$ cat config.mk
export PLATFORM = asap7
export DESIGN_NAME = branch_resolve_flat
export DESIGN_NICKNAME = d
export VERILOG_FILES = /design/src/rtl/branch_resolve_pkg.sv /design/src/rtl/branch_resolve_if.sv /design/src/rtl/branch_resolve_cond_eval.sv /design/src/rtl/branch_resolve.sv /design/src/flat_wrapper.sv
export SDC_FILE = /design/constraint.sdc
export NUM_CORES = 1
export LEC_CHECK = 0
export ABC_AREA = 1
export BUFFER_PORTS_ARGS = -buffer_cell BUFx2_ASAP7_75t_R
export CAP_MARGIN = 0
export CELL_PAD_IN_SITES_DETAIL_PLACEMENT = 0
export CELL_PAD_IN_SITES_GLOBAL_PLACEMENT = 1
export CORE_ASPECT_RATIO = 1.1
export CORE_UTILIZATION = 45
export CORNER = TC
export DETAILED_ROUTE_END_ITERATION = 12
export PLACE_DENSITY = 0.88
export SKIP_CTS_REPAIR_TIMING = 1
export SYNTH_ARGS = -nofsm -noshare
export SYNTH_HDL_FRONTEND = slang
export SYNTH_SLANG_ARGS = --single-unit
$ cat constraint.sdc
# times in ps, capacitances in fF
create_clock -name clk -period 950 [get_ports clk]
set_input_delay 95 -clock clk [delete_from_list [all_inputs] [get_ports clk]]
set_output_delay 95 -clock clk [all_outputs]
set_load 1 [all_outputs]
$ cat src/rtl/branch_resolve_pkg.sv
// Shared constants and types for the ID-stage branch resolver.
package branch_pkg;

  localparam logic [31:0] NOP_INSTR_DFLT = 32'hD503201F;

  localparam logic [5:0] OP_B     = 6'b000101;
  localparam logic [7:0] OP_CBZ   = 8'hB4;
  localparam logic [7:0] OP_BCOND = 8'h54;
  localparam logic [4:0] COND_LT  = 5'h0B;

  typedef enum logic [1:0] {RUN, WAIT_FLAGS, SQUASH} br_state_t;

  typedef enum logic [1:0] {TGT_NONE, TGT_B, TGT_CBZ} tgt_sel_t;

endpackage

$ cat src/rtl/branch_resolve_if.sv
// Fetch <-> decode boundary signals; stats outputs exist only with BRANCH_STATS_EN.
interface branch_resolve_if;
  logic [31:0] if_instr;
  logic [63:0] if_target_b;
  logic [63:0] if_target_cbz;
  logic        id_rt_zero;
  logic        flag_n;
  logic        flag_v;
  logic        flags_pending;
  logic        br_taken;
  logic [63:0] br_target;
  logic        stall_if;
  logic [31:0] id_instr;
  logic        id_valid;
`ifdef BRANCH_STATS_EN
  logic [31:0] stat_branches;
  logic [31:0] stat_taken;
`endif

  modport master (
    output if_instr, if_target_b, if_target_cbz, id_rt_zero, flag_n, flag_v, flags_pending,
    input  br_taken, br_target, stall_if, id_instr, id_valid
`ifdef BRANCH_STATS_EN
    , input stat_branches, stat_taken
`endif
  );

  modport slave (
    input  if_instr, if_target_b, if_target_cbz, id_rt_zero, flag_n, flag_v, flags_pending,
    output br_taken, br_target, stall_if, id_instr, id_valid
`ifdef BRANCH_STATS_EN
    , output stat_branches, stat_taken
`endif
  );
endinterface

$ cat src/rtl/branch_resolve_cond_eval.sv
// Combinational decode of B / CBZ / B.LT in ID and their taken condition.
module br_cond_eval
  import branch_pkg::*;
(
  input  logic [31:0] instr_i,
  input  logic        valid_i,
  input  logic        rt_zero_i,
  input  logic        flag_n_i,
  input  logic        flag_v_i,
  input  logic        flags_pending_i,
  output logic        is_branch_o,
  output logic        taken_o,
  output tgt_sel_t    target_sel_o,
  output logic        needs_flags_o
);

  always_comb begin
    is_branch_o   = 1'b0;
    taken_o       = 1'b0;
    target_sel_o  = TGT_NONE;
    needs_flags_o = 1'b0;
    if (valid_i) begin
      if (instr_i[31:26] == OP_B) begin
        is_branch_o  = 1'b1;
        taken_o      = 1'b1;
        target_sel_o = TGT_B;
      end else if (instr_i[31:24] == OP_CBZ) begin
        is_branch_o  = 1'b1;
        taken_o      = rt_zero_i;
        target_sel_o = TGT_CBZ;
      end else if (instr_i[31:24] == OP_BCOND && instr_i[4:0] == COND_LT) begin
        // Committed flags are only trusted once no flag writer is in flight.
        is_branch_o   = 1'b1;
        needs_flags_o = 1'b1;
        taken_o       = (flag_n_i != flag_v_i) && !flags_pending_i;
        target_sel_o  = TGT_CBZ;
      end
    end
  end

endmodule

$ cat src/rtl/branch_resolve.sv
// IF/ID register, branch-resolve FSM and optional stats (BRANCH_STATS_EN).
module branch_resolve
  import branch_pkg::*;
#(
  parameter logic [31:0] NOP_INSTR = NOP_INSTR_DFLT
) (
  input logic              clk,
  input logic              reset,
  branch_resolve_if.slave  bus
);

  br_state_t   state_q, state_d;
  logic [31:0] id_instr_q, id_instr_d;
  logic        id_valid_q, id_valid_d;
  logic [63:0] tgt_b_q, tgt_b_d;
  logic [63:0] tgt_cbz_q, tgt_cbz_d;

  logic     is_branch, taken, needs_flags;
  tgt_sel_t target_sel;
  logic     br_taken, stall_if;

  br_cond_eval u_cond_eval (
    .instr_i         (id_instr_q),
    .valid_i         (id_valid_q),
    .rt_zero_i       (bus.id_rt_zero),
    .flag_n_i        (bus.flag_n),
    .flag_v_i        (bus.flag_v),
    .flags_pending_i (bus.flags_pending),
    .is_branch_o     (is_branch),
    .taken_o         (taken),
    .target_sel_o    (target_sel),
    .needs_flags_o   (needs_flags)
  );

  always_comb begin
    state_d    = state_q;
    id_instr_d = bus.if_instr;
    id_valid_d = 1'b1;
    tgt_b_d    = bus.if_target_b;
    tgt_cbz_d  = bus.if_target_cbz;
    br_taken   = 1'b0;
    stall_if   = 1'b0;
    unique case (state_q)
      RUN, WAIT_FLAGS: begin
        if (needs_flags && bus.flags_pending) begin
          stall_if   = 1'b1;
          id_instr_d = id_instr_q;
          id_valid_d = id_valid_q;
          tgt_b_d    = tgt_b_q;
          tgt_cbz_d  = tgt_cbz_q;
          state_d    = WAIT_FLAGS;
        end else if (taken) begin
          // Wrong-path fetch is dropped; one bubble enters ID.
          br_taken   = 1'b1;
          id_instr_d = NOP_INSTR;
          id_valid_d = 1'b0;
          tgt_b_d    = '0;
          tgt_cbz_d  = '0;
          state_d    = SQUASH;
        end else begin
          state_d = RUN;
        end
      end
      SQUASH:  state_d = RUN;
      default: state_d = RUN;
    endcase
  end

  always_ff @(posedge clk or negedge reset) begin
    if (!reset) begin
      state_q    <= RUN;
      id_instr_q <= NOP_INSTR;
      id_valid_q <= 1'b0;
      tgt_b_q    <= '0;
      tgt_cbz_q  <= '0;
    end else begin
      state_q    <= state_d;
      id_instr_q <= id_instr_d;
      id_valid_q <= id_valid_d;
      tgt_b_q    <= tgt_b_d;
      tgt_cbz_q  <= tgt_cbz_d;
    end
  end

  always_comb begin
    unique case (target_sel)
      TGT_B:   bus.br_target = tgt_b_q;
      TGT_CBZ: bus.br_target = tgt_cbz_q;
      default: bus.br_target = '0;
    endcase
  end

  assign bus.br_taken = br_taken;
  assign bus.stall_if = stall_if;
  assign bus.id_instr = id_instr_q;
  assign bus.id_valid = id_valid_q;

`ifdef BRANCH_STATS_EN
  logic [31:0] stat_branches_q, stat_taken_q;
  logic        resolved;

  // A stalled B.LT is counted only on the edge it finally resolves.
  assign resolved = is_branch && !stall_if;

  always_ff @(posedge clk or negedge reset) begin
    if (!reset) begin
      stat_branches_q <= '0;
      stat_taken_q    <= '0;
    end else begin
      if (resolved) stat_branches_q <= stat_branches_q + 32'd1;
      if (br_taken) stat_taken_q    <= stat_taken_q + 32'd1;
    end
  end

  assign bus.stat_branches = stat_branches_q;
  assign bus.stat_taken    = stat_taken_q;
`endif

endmodule
$ cat src/flat_wrapper.sv
// flat-port wrapper written by rule: the top's interface ports become plain ports
module branch_resolve_flat import branch_pkg::*;
#(
  parameter logic [31:0] NOP_INSTR = NOP_INSTR_DFLT
)
  (clk, reset, bus_if_instr, bus_if_target_b, bus_if_target_cbz, bus_id_rt_zero, bus_flag_n, bus_flag_v, bus_flags_pending, bus_br_taken, bus_br_target, bus_stall_if, bus_id_instr, bus_id_valid);
  branch_resolve_if bus_i ();
  input logic clk;
  input logic reset;
  input wire logic [$bits(bus_i.if_instr)-1:0] bus_if_instr;
  input wire logic [$bits(bus_i.if_target_b)-1:0] bus_if_target_b;
  input wire logic [$bits(bus_i.if_target_cbz)-1:0] bus_if_target_cbz;
  input wire logic [$bits(bus_i.id_rt_zero)-1:0] bus_id_rt_zero;
  input wire logic [$bits(bus_i.flag_n)-1:0] bus_flag_n;
  input wire logic [$bits(bus_i.flag_v)-1:0] bus_flag_v;
  input wire logic [$bits(bus_i.flags_pending)-1:0] bus_flags_pending;
  output wire logic [$bits(bus_i.br_taken)-1:0] bus_br_taken;
  output wire logic [$bits(bus_i.br_target)-1:0] bus_br_target;
  output wire logic [$bits(bus_i.stall_if)-1:0] bus_stall_if;
  output wire logic [$bits(bus_i.id_instr)-1:0] bus_id_instr;
  output wire logic [$bits(bus_i.id_valid)-1:0] bus_id_valid;
  assign bus_i.if_instr = bus_if_instr;
  assign bus_i.if_target_b = bus_if_target_b;
  assign bus_i.if_target_cbz = bus_if_target_cbz;
  assign bus_i.id_rt_zero = bus_id_rt_zero;
  assign bus_i.flag_n = bus_flag_n;
  assign bus_i.flag_v = bus_flag_v;
  assign bus_i.flags_pending = bus_flags_pending;
  assign bus_br_taken = bus_i.br_taken;
  assign bus_br_target = bus_i.br_target;
  assign bus_stall_if = bus_i.stall_if;
  assign bus_id_instr = bus_i.id_instr;
  assign bus_id_valid = bus_i.id_valid;
  branch_resolve #(.NOP_INSTR(NOP_INSTR)) u_core (.clk(clk), .reset(reset), .bus(bus_i));
endmodule
==> After elaboration in Yosys (flattened, before gate mapping) <==
Cells that the tools add are included.
{ "op_classes": {"n_eq_ne": 9, "n_reduce_logical": 6, "muxes": 33} }
{ "op_table": {"columns": ["cell", "count"], "rows": [
  ["$mux W64", 6],
  ["$pmux W64 S2", 1],
  ["$mux W32", 3],
  ["$mux W1", 16],
  ["$mux W2", 7],
  ["$eq A8 B7 Y1 const B", 1],
  ["$eq A8 B8 Y1 const B", 1],
  ["$eq A6 B3 Y1 const B", 1],
  ["$eq A5 B4 Y1 const B", 1],
  ["$eq A2 B1 Y1 const B", 2],
  ["$logic_and A1 B1 Y1", 3],
  ["$eq A2 B2 Y1 const B", 1],
  ["$logic_not A2 Y1", 1],
  ["$ne A2 B2 Y1 const B", 1],
  ["$reduce_or A2 Y1", 1],
  ["$logic_not A1 Y1", 1],
  ["$ne A1 B1 Y1", 1]
]} }
{ "totals": {"register_bits": 163, "elab_cells": 53} }

==> Longest topological paths before layout <==
Gate-level depths: netlist (run 1).
{ "logic_depth": {"word_depth": 9, "mapped_depth": 11, "mapped_depth_nobuf": 9} }

==> By module <==
A second synthesis (run 1) with hierarchy kept.
{ "hier_totals": {"hier_cells": 1319, "area_unflattened_um2": 157.027} }
{ "by_module_without_submodules": {"columns": ["module", "area_each_um2", "instances", "cells_each"], "rows": [
  ["branch_resolve", 153.148, 1, 1282],
  ["br_cond_eval", 3.878, 1, 37]
]} }

==> Least setup slack after synthesis (run 1) <==
OpenSTA, ideal clock, no wires.
{ "synth_timing": {"path_type": "register to output", "start": "register u_core.id_instr_q[27], in the netlist u_core.bus.id_instr[27]", "end": "output port bus_br_target[10]", "path_slack_ps": 572.7, "stages_incl_launch_ff": 10, "arrival_time_ps": 282.3, "t_required_ps": 855.0, "cell_sequence": "DFFASRHQNx1 > INVx3 > NOR2x2 > NAND2x1 > NOR2x1 > NAND2x2 > AO21x1 > BUFx2 > BUFx2 > OAI22x1"} }
{ "synth_via": {"elab_chain_len": 8} }
{ "synth_lines": {"columns": ["item", "line_no", "source"], "rows": [
  ["from (decl)", "branch_resolve.sv:13", "logic [31:0] id_instr_q, id_instr_d;"],
  ["from (signal assigned)", "branch_resolve.sv:78", "id_instr_q <= id_instr_d;"],
  ["$eq A8 B7 Y1", "branch_resolve_cond_eval.sv:31", "end else if (instr_i[31:24] == OP_BCOND && instr_i[4:0] == COND_LT) begin"],
  ["$logic_and A1 B1 Y1", "branch_resolve_cond_eval.sv:31", null],
  ["$mux W2", "branch_resolve_cond_eval.sv:31", null],
  ["$mux W2", "branch_resolve_cond_eval.sv:27", "end else if (instr_i[31:24] == OP_CBZ) begin"],
  ["$mux W2 (*)", "branch_resolve_cond_eval.sv:23", "if (instr_i[31:26] == OP_B) begin"],
  ["$mux W2 (*)", "branch_resolve_cond_eval.sv:22", "if (valid_i) begin"],
  ["$eq A2 B2 Y1 or $eq A2 B1 Y1 (tied branches)", "branch_resolve.sv:86", "unique case (target_sel)"],
  ["$pmux W64 S2 (*)", "branch_resolve.sv:86", null],
  ["to (decl)", "flat_wrapper.sv:18", "output wire logic [$bits(bus_i.br_target)-1:0] bus_br_target;"]
]} }
Mark *: on every way between the ends. The rest lies on a longest branch, timed or not.

==> Final worst setup path (run 1) <==
{ "layout_timing": {"start": "register u_core.id_instr_q[27], in the netlist u_core.bus.id_instr[27]", "end": "output port bus_br_target[48]"} }
The elaborated chain is that of the path after synthesis.

==> reports/metrics.csv, run 1 <==
metric,value,unit
first_global_vias,8586,
async_flop_share,100,%
die_y,19.2,um
synth_top_cell_by_area,DFFASRHQNx1,
hold_viol_final,0,
grt_max_degree,145,
yosys.cell_types.count,25,
nets,1391,
multi_input_area,46.0,um^2
wl_per_cell,2.09,um
grt_pass1_wl,4.45,mm
seqCellArea,61.4,um^2
tightest_slew,316,ps
setup_viol,0,
firstDrtPassIters,4,
core-area,265,um^2
synth_top_cell_area_share,50.9,%
drt_iter0_drc,257,
relSlewSlack,1.12,%
r2r_setup_slack,454,ps
dp_hpwl,2.04,mm
clk_latency,86,ps
die_w,17.6,um
cts.clk_slew.worst_paths,22,ps
finalSetupTns,0,ps
cts-root-buf,BUFx4,
dp_cells,1330,
start_kind,flop,
rsz0062_at_grt,no,
required,855,ps
powerDensity,2620,nW/um^2
max_stage_delay,89,ps
power,0.399,mW
yosysWarnings,1,
synth_most_common_cell,INVx1,
vias_per_cell,6.45,
p_leak,107,nW
worstSetupPathType,flop to primary output,
synth_area_per_cell,0.145,um^2
cts_buffer_depth,2,
cp_slowest_cell,BUFx3,
synth_commonest_cells,"INVx1 (183), DFFASRHQNx1 (162), OAI21x1 (146)",
synth_flop_cell,DFFASRHQNx1,
outcome,"finished, final reports clean",
clock_skew,6.76,ps
syn_inst,831,
synthToLayoutAreaGrowth,26.3,%
finalCritPeriodShare,66.3,%
fin_hold_ws,23.2,ps
track_usage,10.3,%
globalplace.congestion,0.557,
route.m4.wl,354,um
layout-drive-gt1-share,26.3,%
cts_buffers,17,
end_kind,primary output,
wl,2.85,mm
ys_ff_latch,162,
synth.top_cells.by_area,"DFFASRHQNx1 (51%), OAI21x1 (14%), OR3x1 (9.7%), OAI22x1 (7.7%), INVx1 (6.6%)",
cp.arrival,535,ps
cts_max_level,4,
fmax,1590,MHz
hp-class,input port to flop,
netlist_area,121,um^2
pin_count,265,
cts_tree,done,
fill_cells,1463,
wl_m2,929,um
fin_crit,630,ps
path_cells,"INVx3, NOR2x2, NAND2x1, NOR2x1, NAND2x2, AO21x2, BUFx3, OAI22x1, BUFx2",
row_count,63,
fin_cells,1364,
diodes,0,
die-area,338,um^2
slew_viol_final,0,
ys_seq_area_share,50.9,%
ir_worst_vdd,1.51,mV
vias,8802,
cts.sinks,162,
initial_core_util,45.6,%
dr_wl_m3,1.37,mm
drc,0,
drv_cap,0,
grt_overflow,0,
drtAntennaViolNets,0,
io_buffer_count,264,
crit_path_max_fanout,37,
==> sequential cells by signal (all words and copies together) (netlist names) <==
register	cells
u_core.bus.id_valid	1
u_core.tgt_cbz_q	64
u_core.state_q	1
u_core.tgt_b_q	64
u_core.bus.id_instr	32
==> per-layer routing <==
metal  up-vias  GRT usage, %
M7           -             0
M6           0             0
M5           2          4.39
M4         161          4.87
M3         581          19.9
M2        4744          22.1
M1        3314             -
==> path summary, 6_finish.rpt <==
| check | start | endpoint | cells past startpoint |
|---|---|---|---|
| worst max-delay path | u_core.bus.id_instr[27]$_DFFE_PN0P_ | bus_br_target[48] | 9 |
| worst min register to register | u_core.bus.id_instr[17]$_DFFE_PN1P_ | u_core.bus.id_instr[17]$_DFFE_PN1P_ | 3 |
| min in group asynchronous | reset | u_core.tgt_cbz_q[20]$_DFFE_PN0P_ | 1 |
| worst min-delay path | bus_if_target_cbz[62] | u_core.tgt_cbz_q[62]$_DFFE_PN0P_ | 3 |
| worst max register to register | u_core.bus.id_instr[30]$_DFFE_PN1P_ | u_core.tgt_cbz_q[7]$_DFFE_PN0P_ | 10 |
| max in group asynchronous | reset | u_core.bus.id_instr[13]$_DFFE_PN1P_ | 2 |
==> cell families (layout without fill, tap and decap cells) <==
| family | count (synthesis) | count (layout) | synth area share, % |
|---|---|---|---|
| AO/OA/AOI/OAI | 222 | 222 | 22.9 |
| XOR/XNOR | 1 | 1 | 0.133 |
| buffers and inverters | 248 | 494 | 11.0 |
| flip-flops | 162 | 162 | 50.9 |
| other | 1 | 162 | 0.0362 |
| AND/OR/NAND/NOR | 197 | 197 | 15.0 |
==> layout by cell type, fill, tap and decap left out <==
| cell | synthesis | routed |
|---|---|---|
| OAI22x1 | 64 | 64 |
| AND2x2 | 4 | 4 |
| INVx3 | 2 | 5 |
| AO22x1 | 1 | 1 |
| DFFASRHQNx1 | 162 | 162 |
| NOR2x2 | 2 | 2 |
| NOR3x1 | 2 | 2 |
| BUFx8 | 0 | 2 |
| BUFx10 | 0 | 17 |
| BUFx4 | 0 | 2 |
| XOR2x2 | 1 | 1 |
| INVx1 | 183 | 183 |
| BUFx24 | 0 | 2 |
| NAND2x2 | 2 | 2 |
| BUFx2 | 52 | 265 |
| NOR2x1 | 15 | 15 |
| OA21x2 | 4 | 4 |
| TIEHIx1 | 1 | 162 |
| AOI21x1 | 6 | 6 |
| OAI21x1 | 146 | 146 |
| BUFx3 | 1 | 5 |
| INVx5 | 0 | 4 |
| NAND2x1 | 28 | 28 |
| INVx4 | 1 | 5 |
| OR3x1 | 134 | 134 |
| AO21x2 | 0 | 1 |
| NAND3x1 | 7 | 7 |
| INVx2 | 2 | 2 |
| BUFx6f | 7 | 2 |
| AND3x1 | 3 | 3 |
==> critical path: cells and delay by family (launching register included) <==
| kind | cells | cell delay (ps) |
|---|---|---|
| buffers and inverters | 3 | 134 |
| DFF | 1 | 71 |
| AOI/OAI and AO/OA | 2 | 119 |
| and+or+nand+nor | 4 | 84 |
==> through the flow <==
step | util, % | instance area, um^2 | worst slack [ps]
6_report | 57.6 | 152 | 320
5_1_grt | 57.6 | 152 | 299
4_1_cts | 57.3 | 152 | 331
3_5_place_dp | 55.5 | 147 | 425
3_3_place_gp | 55.5 | 147 | 432
2_1_floorplan | - | 128 | 573
==> where the power goes <==
group | switching [mW] | leakage [nW] | internal [mW] | total (mW)
logic | 0.0299 | 71.5 | 0.0212 | 0.0512
clock network | 0.0803 | 6.80 | 0.0882 | 0.168
registers | 0.00919 | 29.1 | 0.170 | 0.179
==> layout make-up <==
type                            instances  share of cell area (%)
Tie cell                              162                    4.65
Multi-Input combinational cell        420                    30.2
Clock buffer                           21                    2.53
Sequential cell                       162                    40.3
Clock inverter                         11                   0.641
Tap cell                              126                    2.41
Timing Repair Buffer                  274                    13.8
Inverter                              188                    5.48
(Power assumes the default switching activity.)
==> run 2: changes to the inputs <==
- CORE_UTILIZATION: 45 -> 42
- PLACE_DENSITY: 0.88 -> 0.83
- clock period: 950 -> 601 ps (I/O delays scaled with it)
==> run 2 against run 1 <==
Effect of this change:
- total power up 65%
- clock skew down 0.99 ps
- critical path depth unchanged
- core utilization up 0.55 points
- largest cell class unchanged
==> reports/metrics.csv, run 2 (synthesized netlist as in run 1, its figures left out) <==
metric,value,unit
fmax,1900,MHz
drc,0,
path_cells,"INVx3, NOR2x2, NAND2x1, NOR2x1, NAND2x2, AO21x2, BUFx6f, OAI22x1, BUFx2",
core-area,282,um^2
final_common_cell,BUFx2,
critPathTopFamily,compound AO/OA/AOI/OAI gates,
critPathBufInv,3,
relSlewSlack,18.2,%
first_global_vias,8454,
required,541,ps
finalSetupTns,0,ps
start_kind,flop,
dp_cells,1336,
hp-class,input port to flop,
vias,9659,
die_y,19.8,um
clk_latency,86,ps
die_w,18.2,um
clock_skew,5.77,ps
diodes,0,
mostFrequentLayoutCells,"BUFx2 (426), INVx1 (183), DFFASRHQNx1 (162), TIEHIx1 (162), OAI21x1 (146)",
ir_worst_vdd,2.04,mV
nets,1553,
tightest_slew,262,ps
max_stage_delay,85,ps
grt_overflow,0,
cts.sinks,162,
die-area,359,um^2
synthToLayoutAreaGrowth,36.1,%
initial_core_util,42.7,%
drt_iter0_drc,169,
cts_max_level,4,
wl_per_cell,1.95,um
drtAntennaViolNets,0,
hold_viol_final,0,
dp_hpwl,2.03,mm
globalplace.congestion,0.557,
drv_cap,0,
grt_pass1_wl,4.42,mm
setup_viol,0,
crit_path_max_fanout,25,
pin_count,265,
cts-root-buf,BUFx4,
fin_cells,1530,
grt_max_degree,129,
vias_per_cell,6.31,
fin_crit,527,ps
layout-drive-gt1-share,34.8,%
row_count,65,
io_buffer_count,264,
cts_buffer_depth,2,
finalCritPeriodShare,87.6,%
wl,2.98,mm
worstSetupPathType,flop to primary output,
track_usage,9.67,%
rsz0062_at_grt,no,
firstDrtPassIters,4,
end_kind,primary output,
cp_slowest_cell,AO21x2,
slew_viol_final,0,
cts.clk_slew.worst_paths,17,ps
outcome,"finished, final reports clean",
powerDensity,4010,nW/um^2
cp.arrival,467,ps
cts_buffers,17,
p_leak,117,nW
power,0.658,mW
cts_tree,done,
[run 2: area by class of cell]
class / count / area, um^2
Clock buffer: 20 / 3.82
Clock inverter: 12 / 1.41
Fill cell: 1521 / 118
Inverter: 188 / 8.35
Multi-Input combinational cell: 420 / 46.0
Sequential cell: 162 / 61.4
Tap cell: 130 / 3.79
Tie cell: 162 / 7.09
Timing Repair Buffer: 436 / 32.4
[run 2: worst paths after layout]
check,start,end,slack [ps],depth (start not counted)
min,bus_if_instr[25],u_core.bus.id_instr[25]$_DFFE_PN0P_,6,3
min in group asynchronous,reset,u_core.tgt_cbz_q[5]$_DFFE_PN0P_,8,2
max in group asynchronous,reset,u_core.bus.id_instr[16]$_DFFE_PN1P_,441,3
max reg2reg,u_core.bus.id_instr[27]$_DFFE_PN0P_,u_core.tgt_b_q[42]$_DFFE_PN0P_,90,10
max,u_core.bus.id_instr[27]$_DFFE_PN0P_,bus_br_target[25],74,9
min reg2reg,u_core.bus.id_instr[16]$_DFFE_PN1P_,u_core.bus.id_instr[16]$_DFFE_PN1P_,70,3
[run 2: through the flow]
stage	area, um^2	hold slack [ps]	util, %	setup slack (ps)
after detailed placement	147	70.4	52.1	151
after floorplan	128	33.4	-	259
after global routing	164	0.167	58.2	55.4
after global placement	147	70.8	52.1	153
final	164	5.85	58.2	74.3
after CTS	152	-14.7	54.0	71.1
[run 2: layer usage]
layer	up-vias	routed length (um)	GRT usage (%)
M4	159	358	4.82
M2	5167	980	20.8
M3	695	1470	18.6
M1	3638	-	-
M7	-	0	0
M6	0	0	0
M5	0	165	3.59
[run 2: report_power, final]
part           leakage (nW)  switching, mW  total [mW]  internal, mW
Combinational          81.0         0.0527      0.0994        0.0467
Sequential             29.1         0.0136       0.283         0.269
Clock                  7.14          0.134       0.276         0.142
Total                   117          0.201       0.658         0.458
[run 2: worst register-to-register path: stages, from the launching register on]
cell and delay (ps):
DFFASRHQNx1 72, INVx3 17, NOR2x2 16, NAND2x1 21, NOR2x1 24, NAND2x2 26, NOR2x2 53, INVx3 48
NAND2x2 42, BUFx10 60, OAI21x1 107
